$ cat config.mk
export PLATFORM = asap7
export DESIGN_NAME = tt_um_mult
export DESIGN_NICKNAME = d
export VERILOG_FILES = /design/src/rtl/tt_um_pkg.sv /design/src/rtl/tt_um_tmac.sv /design/src/rtl/tt_um_mult.sv
export SDC_FILE = /design/constraint.sdc
export NUM_CORES = 1
export LEC_CHECK = 0
export BUFFER_PORTS_ARGS = -buffer_cell BUFx4_ASAP7_75t_R
export CORE_UTILIZATION = 30
export CORNER = WC
export DETAILED_ROUTE_END_ITERATION = 8
export PLACE_DENSITY_LB_ADDON = 0.08
export SYNTH_ARGS = -nofsm -noshare
export SYNTH_HDL_FRONTEND = slang
export SYNTH_HIERARCHICAL = 1
export SYNTH_MINIMUM_KEEP_SIZE = 0
export SYNTH_SLANG_ARGS = --single-unit
$ cat constraint.sdc
# times in ps, capacitances in fF
create_clock -name clk -period 1350 [get_ports clk]
set_clock_uncertainty 20 [all_clocks]
set_input_delay 67.5 -clock clk [delete_from_list [all_inputs] [get_ports clk]]
set_output_delay 67.5 -clock clk [all_outputs]
set_load 5 [all_outputs]
$ cat src/rtl/tt_um_pkg.sv
// ---------------------------------------------------------------------------
// tt_um_pkg
// Shared definitions for the ternary-weight matrix-vector multiplier.
//   W_ZERO / W_POS / W_NEG / W_RSVD : 2-bit ternary weight encodings
//   state_t                         : control FSM states
//   acc_width()                     : accumulator width that cannot overflow
//                                     for a given input width and row count
// ---------------------------------------------------------------------------
package tt_um_pkg;

    localparam logic [1:0] W_ZERO = 2'b00;
    localparam logic [1:0] W_POS  = 2'b01;
    localparam logic [1:0] W_RSVD = 2'b10;   // decodes as zero
    localparam logic [1:0] W_NEG  = 2'b11;

    typedef enum logic [1:0] {
        IDLE  = 2'd0,
        ACCUM = 2'd1,
        DRAIN = 2'd2
    } state_t;

    // |sum| <= max_in * 2^(bw_in-1), so one sign bit plus log2(rows) growth.
    function automatic int acc_width(input int bw_in, input int max_in);
        return bw_in + $clog2(max_in) + 1;
    endfunction

endpackage

$ cat src/rtl/tt_um_tmac.sv
// ---------------------------------------------------------------------------
// tt_um_tmac
// One column accumulator of the ternary multiplier: decodes a 2-bit weight
// and adds, subtracts or holds the signed activation.
//   clk, rst_n : clock, asynchronous active-low reset
//   clr        : synchronous clear (wins over en)
//   en         : accumulate this cycle
//   x          : signed activation
//   w          : ternary weight for this column and the current row
//   acc_next   : value acc takes at the next edge (combinational)
//   acc        : registered accumulator
// ---------------------------------------------------------------------------
module tt_um_tmac
    import tt_um_pkg::*;
#(
    parameter int BIT_WIDTH_IN = 8,
    parameter int ACC_W        = 13
) (
    input  logic                           clk,
    input  logic                           rst_n,
    input  logic                           clr,
    input  logic                           en,
    input  logic signed [BIT_WIDTH_IN-1:0] x,
    input  logic        [1:0]              w,
    output logic signed [ACC_W-1:0]        acc_next,
    output logic signed [ACC_W-1:0]        acc
);

    logic signed [ACC_W-1:0] x_ext;

    always_comb begin
        x_ext    = {{(ACC_W-BIT_WIDTH_IN){x[BIT_WIDTH_IN-1]}}, x};
        acc_next = acc;
        if (clr) begin
            acc_next = '0;
        end else if (en) begin
            case (w)
                W_POS:   acc_next = acc + x_ext;
                W_NEG:   acc_next = acc - x_ext;
                default: acc_next = acc;   // W_ZERO and reserved W_RSVD
            endcase
        end
    end

    always_ff @(posedge clk or negedge rst_n) begin
        if (!rst_n) begin
            acc <= '0;
        end else begin
            acc <= acc_next;
        end
    end

endmodule

$ cat src/rtl/tt_um_mult.sv
// ---------------------------------------------------------------------------
// tt_um_mult
// Ternary-weight matrix-vector multiplier: y[j] = sum_i x[i] * w[i][j].
// Activations stream in one per accepted cycle; results stream out one per
// cycle, first result the cycle after the last activation is accepted.
//   clk, rst_n : clock, asynchronous active-low reset
//   ena        : enable; low aborts any operation and returns to IDLE
//   ui_input   : signed activation x[i]
//   in_valid   : ui_input valid this cycle
//   ui_param   : [6:3] = in_len-1, [2:0] = out_len-1 (sampled at start)
//   weights    : ternary matrix, held stable during an operation
//   uo_output  : registered result y[j]
//   uo_valid   : uo_output valid
//   uo_done    : pulses with the last result
//   dbg_state  : current FSM state (state_t encoding)
// Optional: define TT_UM_MULT_SAT_EN to clamp results to the output range
// instead of two's-complement wrap.
//
// Handshake: an activation is accepted on a rising edge where ena and
// in_valid are both high and the FSM is not in DRAIN; there is no back
// pressure, in_valid in DRAIN is simply dropped. uo_valid has no ready.
// ---------------------------------------------------------------------------
module tt_um_mult
    import tt_um_pkg::*;
#(
    parameter int MAX_IN_LEN    = 16,
    parameter int MAX_OUT_LEN   = 8,
    parameter int BIT_WIDTH_IN  = 8,
    parameter int BIT_WIDTH_OUT = 8
) (
    input  logic                           clk,
    input  logic                           rst_n,
    input  logic                           ena,
    input  logic signed [BIT_WIDTH_IN-1:0] ui_input,
    input  logic                           in_valid,
    input  logic        [6:0]              ui_param,
    input  logic signed [1:0]              weights [MAX_IN_LEN][MAX_OUT_LEN],
    output logic        [BIT_WIDTH_OUT-1:0] uo_output,
    output logic                           uo_valid,
    output logic                           uo_done,
    output logic        [1:0]              dbg_state
);

    localparam int ACC_W = acc_width(BIT_WIDTH_IN, MAX_IN_LEN);

    state_t      state;
    logic [3:0]  idx;
    logic [3:0]  in_len_q;
    logic [2:0]  out_len_q;
    logic [2:0]  ocnt;

    logic        accept;
    logic        last_in;
    logic        drain_end;
    logic        clr;
    logic [3:0]  in_len_eff;
    logic [2:0]  out_len_eff;

    logic signed [ACC_W-1:0] acc      [MAX_OUT_LEN];
    logic signed [ACC_W-1:0] acc_nxt  [MAX_OUT_LEN];
    logic signed [ACC_W-1:0] sel_acc;
    logic [BIT_WIDTH_OUT-1:0] sel_out;

    assign dbg_state = state;

    // In IDLE the lengths are not latched yet, so the live ui_param is used.
    assign in_len_eff  = (state == IDLE) ? ui_param[6:3] : in_len_q;
    assign out_len_eff = (state == IDLE) ? ui_param[2:0] : out_len_q;

    assign accept    = ena && in_valid && (state != DRAIN);
    assign last_in   = accept && (idx == in_len_eff);
    assign drain_end = (state == DRAIN) && uo_done;
    assign clr       = !ena || drain_end;

    for (genvar j = 0; j < MAX_OUT_LEN; j++) begin : g_col
        logic col_en;
        // Columns beyond out_len never accumulate.
        assign col_en = accept && (3'(j) <= out_len_eff);

        tt_um_tmac #(
            .BIT_WIDTH_IN (BIT_WIDTH_IN),
            .ACC_W        (ACC_W)
        ) u_tmac (
            .clk      (clk),
            .rst_n    (rst_n),
            .clr      (clr),
            .en       (col_en),
            .x        (ui_input),
            .w        (weights[idx][j]),
            .acc_next (acc_nxt[j]),
            .acc      (acc[j])
        );
    end

    // The first result is registered on the edge that accepts the last
    // activation, so it is taken from acc_next of column 0; later results
    // come from the settled accumulators.
    always_comb begin
        sel_acc = (state == DRAIN) ? acc[ocnt] : acc_nxt[0];
    end

`ifdef TT_UM_MULT_SAT_EN
    localparam int OMAX = (1 << (BIT_WIDTH_OUT-1)) - 1;
    localparam logic signed [ACC_W-1:0] ACC_HI = ACC_W'(OMAX);
    localparam logic signed [ACC_W-1:0] ACC_LO = ACC_W'(-OMAX - 1);
    logic signed [ACC_W-1:0] clamped;

    always_comb begin
        clamped = sel_acc;
        if (sel_acc > ACC_HI) begin
            clamped = ACC_HI;
        end else if (sel_acc < ACC_LO) begin
            clamped = ACC_LO;
        end
        sel_out = clamped[BIT_WIDTH_OUT-1:0];
    end

    logic unused_hi;
    assign unused_hi = ^clamped[ACC_W-1:BIT_WIDTH_OUT];
`else
    always_comb begin
        sel_out = sel_acc[BIT_WIDTH_OUT-1:0];
    end

    logic unused_hi;
    assign unused_hi = ^sel_acc[ACC_W-1:BIT_WIDTH_OUT];
`endif

    always_ff @(posedge clk or negedge rst_n) begin
        if (!rst_n) begin
            state     <= IDLE;
            idx       <= '0;
            in_len_q  <= '0;
            out_len_q <= '0;
            ocnt      <= '0;
            uo_output <= '0;
            uo_valid  <= 1'b0;
            uo_done   <= 1'b0;
        end else if (!ena) begin
            state     <= IDLE;
            idx       <= '0;
            in_len_q  <= '0;
            out_len_q <= '0;
            ocnt      <= '0;
            uo_output <= '0;
            uo_valid  <= 1'b0;
            uo_done   <= 1'b0;
        end else begin
            case (state)
                IDLE, ACCUM: begin
                    uo_valid <= 1'b0;
                    uo_done  <= 1'b0;
                    if (state == IDLE && accept) begin
                        in_len_q  <= ui_param[6:3];
                        out_len_q <= ui_param[2:0];
                    end
                    if (last_in) begin
                        state     <= DRAIN;
                        idx       <= '0;
                        uo_output <= sel_out;
                        uo_valid  <= 1'b1;
                        uo_done   <= (out_len_eff == 3'd0);
                        ocnt      <= 3'd1;
                    end else if (accept) begin
                        state <= ACCUM;
                        idx   <= idx + 4'd1;
                    end
                end
                DRAIN: begin
                    if (uo_done) begin
                        // Accumulators clear on this same edge via clr.
                        state     <= IDLE;
                        ocnt      <= '0;
                        uo_output <= '0;
                        uo_valid  <= 1'b0;
                        uo_done   <= 1'b0;
                    end else begin
                        uo_output <= sel_out;
                        uo_valid  <= 1'b1;
                        uo_done   <= (ocnt == out_len_q);
                        ocnt      <= ocnt + 3'd1;
                    end
                end
                default: begin
                    state <= IDLE;
                end
            endcase
        end
    end

endmodule
==> results by group, run 1 <==
Pwr
  • Leak pwr: 2440 nW
  • Power per Cell Area: 1330 mW/mm^2
  • Max IR drop VDD: 0.441 mV

Logic synthesis
  • Synth Instances: 1682
  • Yosys Warn Count: 40
  • Area of the mapped netlist: 183 sq um
  • Syn_area_per_cell: 0.109 sq um

Clocking
  • Clk root buf: BUFx8
  • Post-CTS Resized: 0
  • Htree depth: 3
  • Inserted Clock Buffers: 9
  • Max Buffers Root-to-Sink: 2
  • Clk sinks: 90
  • Clock latency on the worst-skew pair: 84 ps
  • # Post-CTS Setup Buffers: 0
  • CTS tree: built
  • Clock edge transition at the registers on the reported setup and hold paths: 30 ps
  • Hold buffers post-CTS: 0

GRT
  • Pin count of the biggest net entering global routing: 107
  • First-pass GRT wire length: 8390 microns
  • GRT M2 Usage: 21.6%
  • Grt ovf: 0
  • Overall Global Routing Usage: 9.52%
  • Vias in the first global route: 14494
  • M3 Usage GRT: 18.0%
  • GR Layer Usage M4: 5.37%
  • GR peak layer: M2

Critical path
  • Critical path's largest stage delay: 112 ps
  • Crit Path Class: flip-flop to flip-flop
  • Buffers & Inverters on Critical Path: 1
  • Crit path cell chain: BUFx5, AND2x2, AO21x1, AO21x1, AO21x1, OA211x2, AO21x1, NAND2x1, NAND2x1, XNOR2x2, FAx1, FAx1, MAJx2, MAJx2, OAI21x1, OR3x1, AND3x1, XNOR2x2, AND2x2, AOI21x1, AOI21x1
  • Req. time, crit path: 1381 ps
  • Critical path's slowest cell: DFFASRHQNx1
  • Crit path DAT: 1215 ps
  • Critical Path Sink Type: flip-flop
  • CP max FO: 106
  • Startpoint types: flip-flop
  • CP delay by family, top: compound AO/OA/AOI/OAI gates
  • Cell repeated most along the worst path: AO21x1

STA
  • Fin worst setup slack: 167 ps
  • Final Cycle Share: 87.6%
  • RSZ-0062 raised after global routing: false
  • Slew Limit Fails: 0
  • Finish-stage setup viols: 0
  • Least-Margin Pin Slew: 239 ps
  • Slew headroom: 25.3%
  • Setup TNS: 0 ps
  • Fmax: 0.845 GHz
  • Fin crit period: 1183 ps
  • Hold violation total from the final report: 0

Drt
  • Final wirelength: 5650 microns
  • Vias per cell: 7.32
  • Antenna-violating nets left: 0
  • DRT Pass-1 Iters: 6
  • Via count: 15486
  • Drc violations: 0
  • Number of DRC markers in iteration 0: 247
  • Drt wl/cell: 2.67 microns

Layout
  • Fin util: 35.2%
  • Design Area, Final: 214 sq um
  • Area growth, synth to finish: 16.5%
  • Share of layout cells above drive strength 1: 42.7%
  • Nets@finish: 2221
  • Diodes inserted: 0

Placement
  • DP Area: 211 sq um
  • GPL Wtd Cong: 0.563
  • Dpl ws: 179 ps
  • PortBufs: 286
  • Dpl hpwl: 4400 microns

Run status
  • Status: complete, no violations

Floorplan
  • Die X: 26.7 microns
  • I/O pin total: 287
  • Die Y: 26.7 microns
  • # rows: 91
  • Initial Util: 30.2%
  • DIE AREA: 714 sq um
  • Placeable Area: 606 sq um

Hold path
  • Worst hold path class: primary input to asynchronous set/reset pin

Flow run
  • Max-cap violations: 0
registers in the layout, summed over array words and instances, names as in the netlist:
| register | count |
|---|---|
| uo_output | 8 |
| uo_valid | 1 |
| dbg_state | 2 |
| ocnt | 3 |
| uo_done | 1 |
| idx | 4 |
| g_col.u_tmac/acc | 64 |
| out_len_q | 3 |
| in_len_q | 4 |
per-layer routing:
metal / wire length, microns / vias to the layer above
M7: 0 / -
M6: 0 / 0
M5: 129 / 0
M4: 699 / 109
M3: 2570 / 753
M2: 2250 / 8577
M1: - / 6047
layout by cell type (no fill, tap or decap), types with 3 or more instances in the layout:
master	n
BUFx4	286
INVx1	208
AO21x1	198
AND2x2	149
OA211x2	145
NAND2x1	120
OR3x1	113
DFFASRHQNx1	90
TIEHIx1	90
AND3x1	83
OAI21x1	64
AOI21x1	49
XNOR2x2	48
OR2x2	44
OA21x2	37
NOR2x1	28
XOR2x2	26
MAJx2	17
FAx1	16
AND4x1	11
BUFx2	11
BUFx8	9
OR4x1	7
XNOR2x1	7
OA31x2	7
AOI22x1	7
AND2x4	6
OR5x2	6
NOR2x2	6
OR3x2	6
AOI221x1	6
INVx2	4
OR5x1	3
AND4x2	3
AO32x1	3
INVx3	3
BUFx5	3
area by class of cell:
type	count	area (sq um)
Inverter	213	9.42
Clock buffer	12	1.92
Tie cell	90	3.94
Clock inverter	4	0.306
Fill cell	3217	393
Sequential cell	90	34.1
Timing Repair Buffer	301	30.5
Tap cell	182	5.31
Multi-Input combinational cell	1225	128
power breakdown:
part           total [mW]  switching (mW)  internal (mW)
combinational       0.188          0.0861          0.100
sequential         0.0494         0.00558         0.0437
clock              0.0469          0.0245         0.0223
stage by stage:
step / power, mW / hold WS, ps / cells
2_1_floorplan: 0.205 / 19.3 / 1763
3_3_place_gp: 0.239 / 84.3 / 2101
3_5_place_dp: 0.240 / 83.4 / 2101
4_1_cts: 0.287 / 12.3 / 2117
5_1_grt: 0.298 / 11.7 / 2117
6_report: 0.285 / 9.30 / 2117
worst register-to-register path, stage delays in order (launching register included):
cell and delay [ps]:
DFFASRHQNx1 112, BUFx5 94, AND2x2 102, AO21x1 34, AO21x1 31, AO21x1 33
OA211x2 57, AO21x1 56, NAND2x1 73, NAND2x1 31, XNOR2x2 48, FAx1 73
FAx1 70, MAJx2 63, MAJx2 51, OAI21x1 30, OR3x1 30, AND3x1 39
XNOR2x2 35, AND2x2 32, AOI21x1 18, AOI21x1 22
final timing paths:
| path | cells after the start | from | slack [ps] | to |
|---|---|---|---|---|
| min in group clk | 2 | ena | 25 | idx[2]$_DFFE_PN0P_ |
| setup / recovery | 21 | idx[0]$_DFFE_PN0P_ | 167 | uo_output[7]$_DFFE_PN0P_ |
| hold / removal | 1 | rst_n | 9 | g_col[7].u_tmac/acc[5]$_DFF_PN0_ |
| max in group asynchronous | 2 | rst_n | 1098 | g_col[6].u_tmac/acc[1]$_DFF_PN0_ |
| hold reg to reg | 2 | in_len_q[3]$_DFFE_PN0P_ | 85 | in_len_q[3]$_DFFE_PN0P_ |
| setup reg to reg | 21 | idx[0]$_DFFE_PN0P_ | 167 | uo_output[7]$_DFFE_PN0P_ |
Note: power is estimated with default switching activity, not from simulation.
==> run 2, diff against run 1 <==
--- a/config.mk
+++ b/config.mk
@@ -5,6 +5,7 @@
 export SDC_FILE = /design/constraint.sdc
 export NUM_CORES = 1
 export LEC_CHECK = 0
+export ABC_AREA = 1
 export BUFFER_PORTS_ARGS = -buffer_cell BUFx4_ASAP7_75t_R
 export CORE_UTILIZATION = 30
 export CORNER = WC
==> results by group, run 2 <==
Hold path
  • Worst hold path class: primary input to asynchronous set/reset pin

Clocking
  • Post-CTS Resized: 0
  • Hold buffers post-CTS: 1
  • # Post-CTS Setup Buffers: 0
  • Inserted Clock Buffers: 9
  • Clock latency on the worst-skew pair: 87 ps
  • Clk sinks: 90
  • Htree depth: 3
  • CTS tree: built
  • Clk root buf: BUFx8
  • Clock edge transition at the registers on the reported setup and hold paths: 33 ps
  • Max Buffers Root-to-Sink: 2

Logic synthesis
  • Area of the mapped netlist: 196 sq um
  • Synth Instances: 1742
  • Yosys Warn Count: 40
  • Syn_area_per_cell: 0.113 sq um

Critical path
  • Critical path's slowest cell: DFFASRHQNx1
  • Crit path DAT: 1198 ps
  • Crit Path Class: flip-flop to flip-flop
  • Req. time, crit path: 1384 ps
  • Crit path cell chain: INVx3, NOR2x1, BUFx3, AOI211x1, AO221x1, NAND2x1, AND2x6, NOR2x1, XOR2x2, FAx1, FAx1, INVx1, NAND2x1, AOI21x1, AOI21x1, OA21x2, AOI21x1, NAND2x1, OAI21x1, NAND3x1, NAND2x2
  • CP max FO: 46
  • Critical path's largest stage delay: 188 ps
  • Critical Path Sink Type: flip-flop
  • Startpoint types: flip-flop

Pwr
  • Leak pwr: 2550 nW
  • Final Power: 500 uW
  • Power per Cell Area: 2140 mW/mm^2
  • Max IR drop VDD: 0.574 mV

STA
  • Least-Margin Pin Slew: 253 ps
  • Fin worst setup slack: 187 ps
  • Slew headroom: 20.8%
  • Fmax: 0.860 GHz
  • Finish-stage setup viols: 0
  • Slew Limit Fails: 0
  • Final Cycle Share: 86.2%
  • Hold violation total from the final report: 0
  • Fin crit period: 1163 ps
  • RSZ-0062 raised after global routing: false
  • Setup TNS: 0 ps

Placement
  • Inst Count DP: 2287
  • PortBufs: 286
  • Dpl hpwl: 5140 microns
  • GPL Wtd Cong: 0.582
  • Dpl ws: 187 ps
  • DP Area: 231 sq um

Floorplan
  • Placeable Area: 648 sq um
  • # rows: 94
  • Initial Util: 30.3%
  • Die X: 27.6 microns
  • DIE AREA: 760 sq um
  • Die Y: 27.6 microns
  • I/O pin total: 287

Layout
  • Top Registers: g_col.u_tmac/acc (64), uo_output (8)
  • Area growth, synth to finish: 19.0%
  • Diodes inserted: 0
  • Most frequent cells in the layout: BUFx4, INVx1, OA21x2
  • Max reg flops: 64
  • Reg with most FFs: g_col.u_tmac/acc
  • Layout Cells excl Fill: 2304
  • Share of layout cells above drive strength 1: 37.0%
  • Fill cell count: 3399
  • Nets@finish: 2354
  • Design Area, Final: 233 sq um
  • Commonest non-fill, non-tap cell in the layout: BUFx4

GRT
  • Vias in the first global route: 15258
  • Grt ovf: 0
  • Overall Global Routing Usage: 10.0%
  • Pin count of the biggest net entering global routing: 70
  • First-pass GRT wire length: 9290 microns

Drt
  • Antenna-violating nets left: 0
  • Drt wl/cell: 2.73 microns
  • Number of DRC markers in iteration 0: 245
  • Drc violations: 0
  • DRT Pass-1 Iters: 6
  • Final wirelength: 6290 microns
  • Via count: 16128
  • Vias per cell: 7.00

Run status
  • Status: complete, no violations

Flow run
  • Max-cap violations: 0
[run 2: worst paths after layout]
path	start	to	slack (ps)	cells past startpoint
worst min register to register	g_col[3].u_tmac/acc[2]$_DFF_PN0_	g_col[3].u_tmac/acc[2]$_DFF_PN0_	64	1
worst min-delay path	rst_n	g_col[1].u_tmac/acc[4]$_DFF_PN0_	6	2
worst max-delay path	idx[0]$_DFFE_PN0P_	uo_output[7]$_DFFE_PN0P_	187	21
min in group clk	ui_param[2]	out_len_q[2]$_DFFE_PN0P_	23	3
max in group asynchronous	rst_n	g_col[6].u_tmac/acc[0]$_DFF_PN0_	1119	3
worst max register to register	idx[0]$_DFFE_PN0P_	uo_output[7]$_DFFE_PN0P_	187	21
[run 2: area by class of cell]
| cell class | instances | area, sq um | share of cell area (%) |
|---|---|---|---|
| clock buffer | 11 | 1.72 | 0.737 |
| clock inverter | 5 | 0.481 | 0.206 |
| inverter | 279 | 12.7 | 5.44 |
| multi-input combinational | 1283 | 143 | 61.1 |
| sequential | 90 | 34.1 | 14.6 |
| tap | 236 | 6.88 | 2.95 |
| tie | 90 | 3.94 | 1.69 |
| timing repair buffer | 310 | 31.1 | 13.3 |
[run 2: per-stage QoR]
step           util [%]  hold WS (ps)
3_5_place_dp       35.7          64.0
6_report           36.0          5.94
5_1_grt            36.0          3.95
2_1_floorplan         -          19.3
4_1_cts            36.0          2.94
3_3_place_gp       35.7          64.2
[run 2: report_power, final]
group / internal [mW] / switching [mW] / leakage (nW)
Combinational: 0.170 / 0.199 / 2330
Sequential: 0.0679 / 0.0138 / 180
Clock: 0.0206 / 0.0263 / 39.7
Total: 0.259 / 0.239 / 2550
[run 2: critical path, delay by kind of cell, from the launching register on]
| family | cells | cell delay (ps) |
|---|---|---|
| simple gates | 8 | 237 |
| compound gates | 7 | 254 |
| xor+xnor | 1 | 47 |
| flops | 1 | 188 |
| fa+ha+maj | 2 | 128 |
| buf+inv | 3 | 242 |
[run 2: metal layers]
metal | track usage, % | vias to the layer above | part of all wire [%] | wire length (microns)
M1 | - | 6306 | - | -
M2 | 22.3 | 8972 | 39 | 2480
M3 | 19.6 | 753 | 47 | 2960
M4 | 5.29 | 95 | 12 | 737
M5 | 1.79 | 2 | 1.8 | 112
M6 | 0 | 0 | 0 | 0
M7 | 0 | - | 0 | 0
==> run 3, diff against run 2 <==
--- a/config.mk
+++ b/config.mk
@@ -7,7 +7,7 @@
 export LEC_CHECK = 0
 export ABC_AREA = 1
 export BUFFER_PORTS_ARGS = -buffer_cell BUFx4_ASAP7_75t_R
-export CORE_UTILIZATION = 30
+export CORE_UTILIZATION = 54
 export CORNER = WC
 export DETAILED_ROUTE_END_ITERATION = 8
 export PLACE_DENSITY_LB_ADDON = 0.08
==> constraint.sdc (replaced) <==
# times in ps, capacitances in fF
create_clock -name clk -period 1050 [get_ports clk]
set_clock_uncertainty 20 [all_clocks]
set_input_delay 52.5 -clock clk [delete_from_list [all_inputs] [get_ports clk]]
set_output_delay 52.5 -clock clk [all_outputs]
set_load 5 [all_outputs]
==> results by group, run 3 (synthesis results as in run 2) <==
Run status
  • Status: complete, no violations

Critical path
  • Startpoint types: flip-flop
  • Crit path DAT: 1060 ps
  • Critical Path Sink Type: flip-flop
  • Reg2reg start: idx[0]$_DFFE_PN0P_
  • Worst Setup SP: idx[0]$_DFFE_PN0P_
  • Req. time, crit path: 1112 ps
  • CP max FO: 67
  • Crit Path Class: flip-flop to flip-flop

Pwr
  • Final Power: 632 uW
  • Sequential Power Share: 16.5%
  • Leak pwr: 2570 nW
  • Max IR drop VDD: 0.951 mV
  • Clock share of power: 8.2%
  • Psw: 304 uW
  • Logic pwr share: 75.2%
  • Power per Cell Area: 2720 mW/mm^2
  • Int Power: 325 uW
  • Net Sw Frac: 48.2%

Clocking
  • Htree depth: 3
  • # Post-CTS Setup Buffers: 0
  • Clock edge transition at the registers on the reported setup and hold paths: 51 ps
  • Hold buffers post-CTS: 14
  • Inserted Clock Buffers: 9
  • CTS tree: built
  • Clk sinks: 90
  • Max Buffers Root-to-Sink: 2
  • Clock latency on the worst-skew pair: 103 ps
  • Clk root buf: BUFx4

STA
  • Final Cycle Share: 95.0%
  • Hold violation total from the final report: 0
  • RSZ-0062 raised after global routing: false
  • Fmax: 1.00 GHz
  • Slew Limit Fails: 0
  • Slew headroom: 12.8%
  • Setup TNS: 0 ps
  • Least-Margin Pin Slew: 279 ps
  • Fin crit period: 998 ps
  • Finish-stage setup viols: 0

Drt
  • Wire length on M2: 1850 microns
  • DR top layer: M5
  • M3 WL: 2660 microns
  • Final wirelength: 5420 microns
  • Vias per cell: 7.42
  • DRT Pass-1 Iters: 4
  • Antenna-violating nets left: 0
  • Via count: 16465
  • Number of DRC markers in iteration 0: 315
  • Drc violations: 0
  • DR WL M4: 713 microns
  • Drt wl/cell: 2.44 microns

Hold path
  • Worst hold path class: primary input to asynchronous set/reset pin

GRT
  • Grt ovf: 0
  • Vias in the first global route: 15615
  • Pin count of the biggest net entering global routing: 69
  • Overall Global Routing Usage: 14.9%
  • First-pass GRT wire length: 8250 microns

Floorplan
  • I/O pin total: 287
  • Die X: 21.1 microns
  • Initial Util: 54.6%
  • DIE AREA: 444 sq um
  • Die Y: 21.1 microns
  • Placeable Area: 359 sq um
  • # rows: 70

Layout
  • Most frequent cells in the layout: BUFx4, INVx1, OA21x2
  • Max reg flops: 64
  • Commonest non-fill, non-tap cell in the layout: BUFx4
  • Reg with most FFs: g_col.u_tmac/acc
  • Diodes inserted: 0
  • Area growth, synth to finish: 18.2%
  • Share of layout cells above drive strength 1: 37.4%
  • Register area: 34.1 sq um
  • Area of the multi-input gates: 143 sq um
  • Fill cell count: 2056
  • Nets@finish: 2366
  • Top Registers: g_col.u_tmac/acc (64), uo_output (8)

Placement
  • PortBufs: 286
  • GPL Wtd Cong: 0.634
  • Dpl hpwl: 4460 microns

Flow run
  • Max-cap violations: 0
-- run 3: power by group through the flow --
stage / sequential (mW) / clock [mW] / combinational [mW]
floorplan: 0.102 / 0 / 0.406
global placement: 0.106 / 0 / 0.467
detailed placement: 0.106 / 0 / 0.472
CTS: 0.104 / 0.0524 / 0.474
global route: 0.106 / 0.0545 / 0.496
finish: 0.105 / 0.0520 / 0.475
-- run 3: path summary, 6_finish.rpt --
path	to	slack [ps]	cells past startpoint
hold / removal	g_col[2].u_tmac/acc[5]$_DFF_PN0_	2	4
min in group clk	idx[2]$_DFFE_PN0P_	13	4
setup reg to reg	uo_output[7]$_DFFE_PN0P_	52	22
max in group asynchronous	idx[1]$_DFFE_PN0P_	918	4
hold reg to reg	g_col[7].u_tmac/acc[2]$_DFF_PN0_	63	1
setup / recovery	uo_output[7]$_DFFE_PN0P_	52	22
-- run 3: metal layers --
layer / GRT usage, % / vias to the layer above
M1: - / 6332
M2: 31.8 / 8927
M3: 30.6 / 1046
M4: 6.62 / 160
M5: 3.54 / 0
M6: 0 / 0
M7: 0 / -
-- run 3: worst max-delay path, stage by stage, from the launching register on --
cell	delay [ps]
DFFASRHQNx1	116
BUFx5	98
OA21x2	63
OA21x2	32
AO21x1	26
OAI21x1	15
AO21x1	43
NAND2x1	36
AND2x6	54
NOR2x1	20
XOR2x2	48
FAx1	65
FAx1	64
INVx1	29
NAND2x1	22
AOI21x1	28
AOI21x1	24
OA21x2	40
AOI21x1	25
NAND2x1	23
OAI21x1	20
NAND3x1	26
NAND2x2	23
-- run 3: final cells by class --
cell class / instances / area share, %
flip-flops and latches: 90 / 14.7
inverters: 279 / 5.47
multi-input cells: 1283 / 61.4
well taps: 140 / 1.76
clock inverters: 6 / 0.559
clock buffers: 10 / 0.484
repair buffers: 322 / 13.9
tie cells: 90 / 1.70
-- run 3: metrics by stage --
step / cells / setup WS [ps] / instance area, sq um / hold slack, ps / utilization (%)
6_report: 2220 / 52.1 / 232 / 1.83 / 64.6
5_1_grt: 2220 / 12.5 / 232 / 0.602 / 64.6
4_1_cts: 2220 / 60.9 / 232 / 4.45 / 64.6
3_5_place_dp: 2190 / 62.7 / 228 / 63.8 / 63.6
3_3_place_gp: 2190 / 77.2 / 228 / 64.5 / 63.6
2_1_floorplan: 1823 / 131 / 200 / 4.25 / -
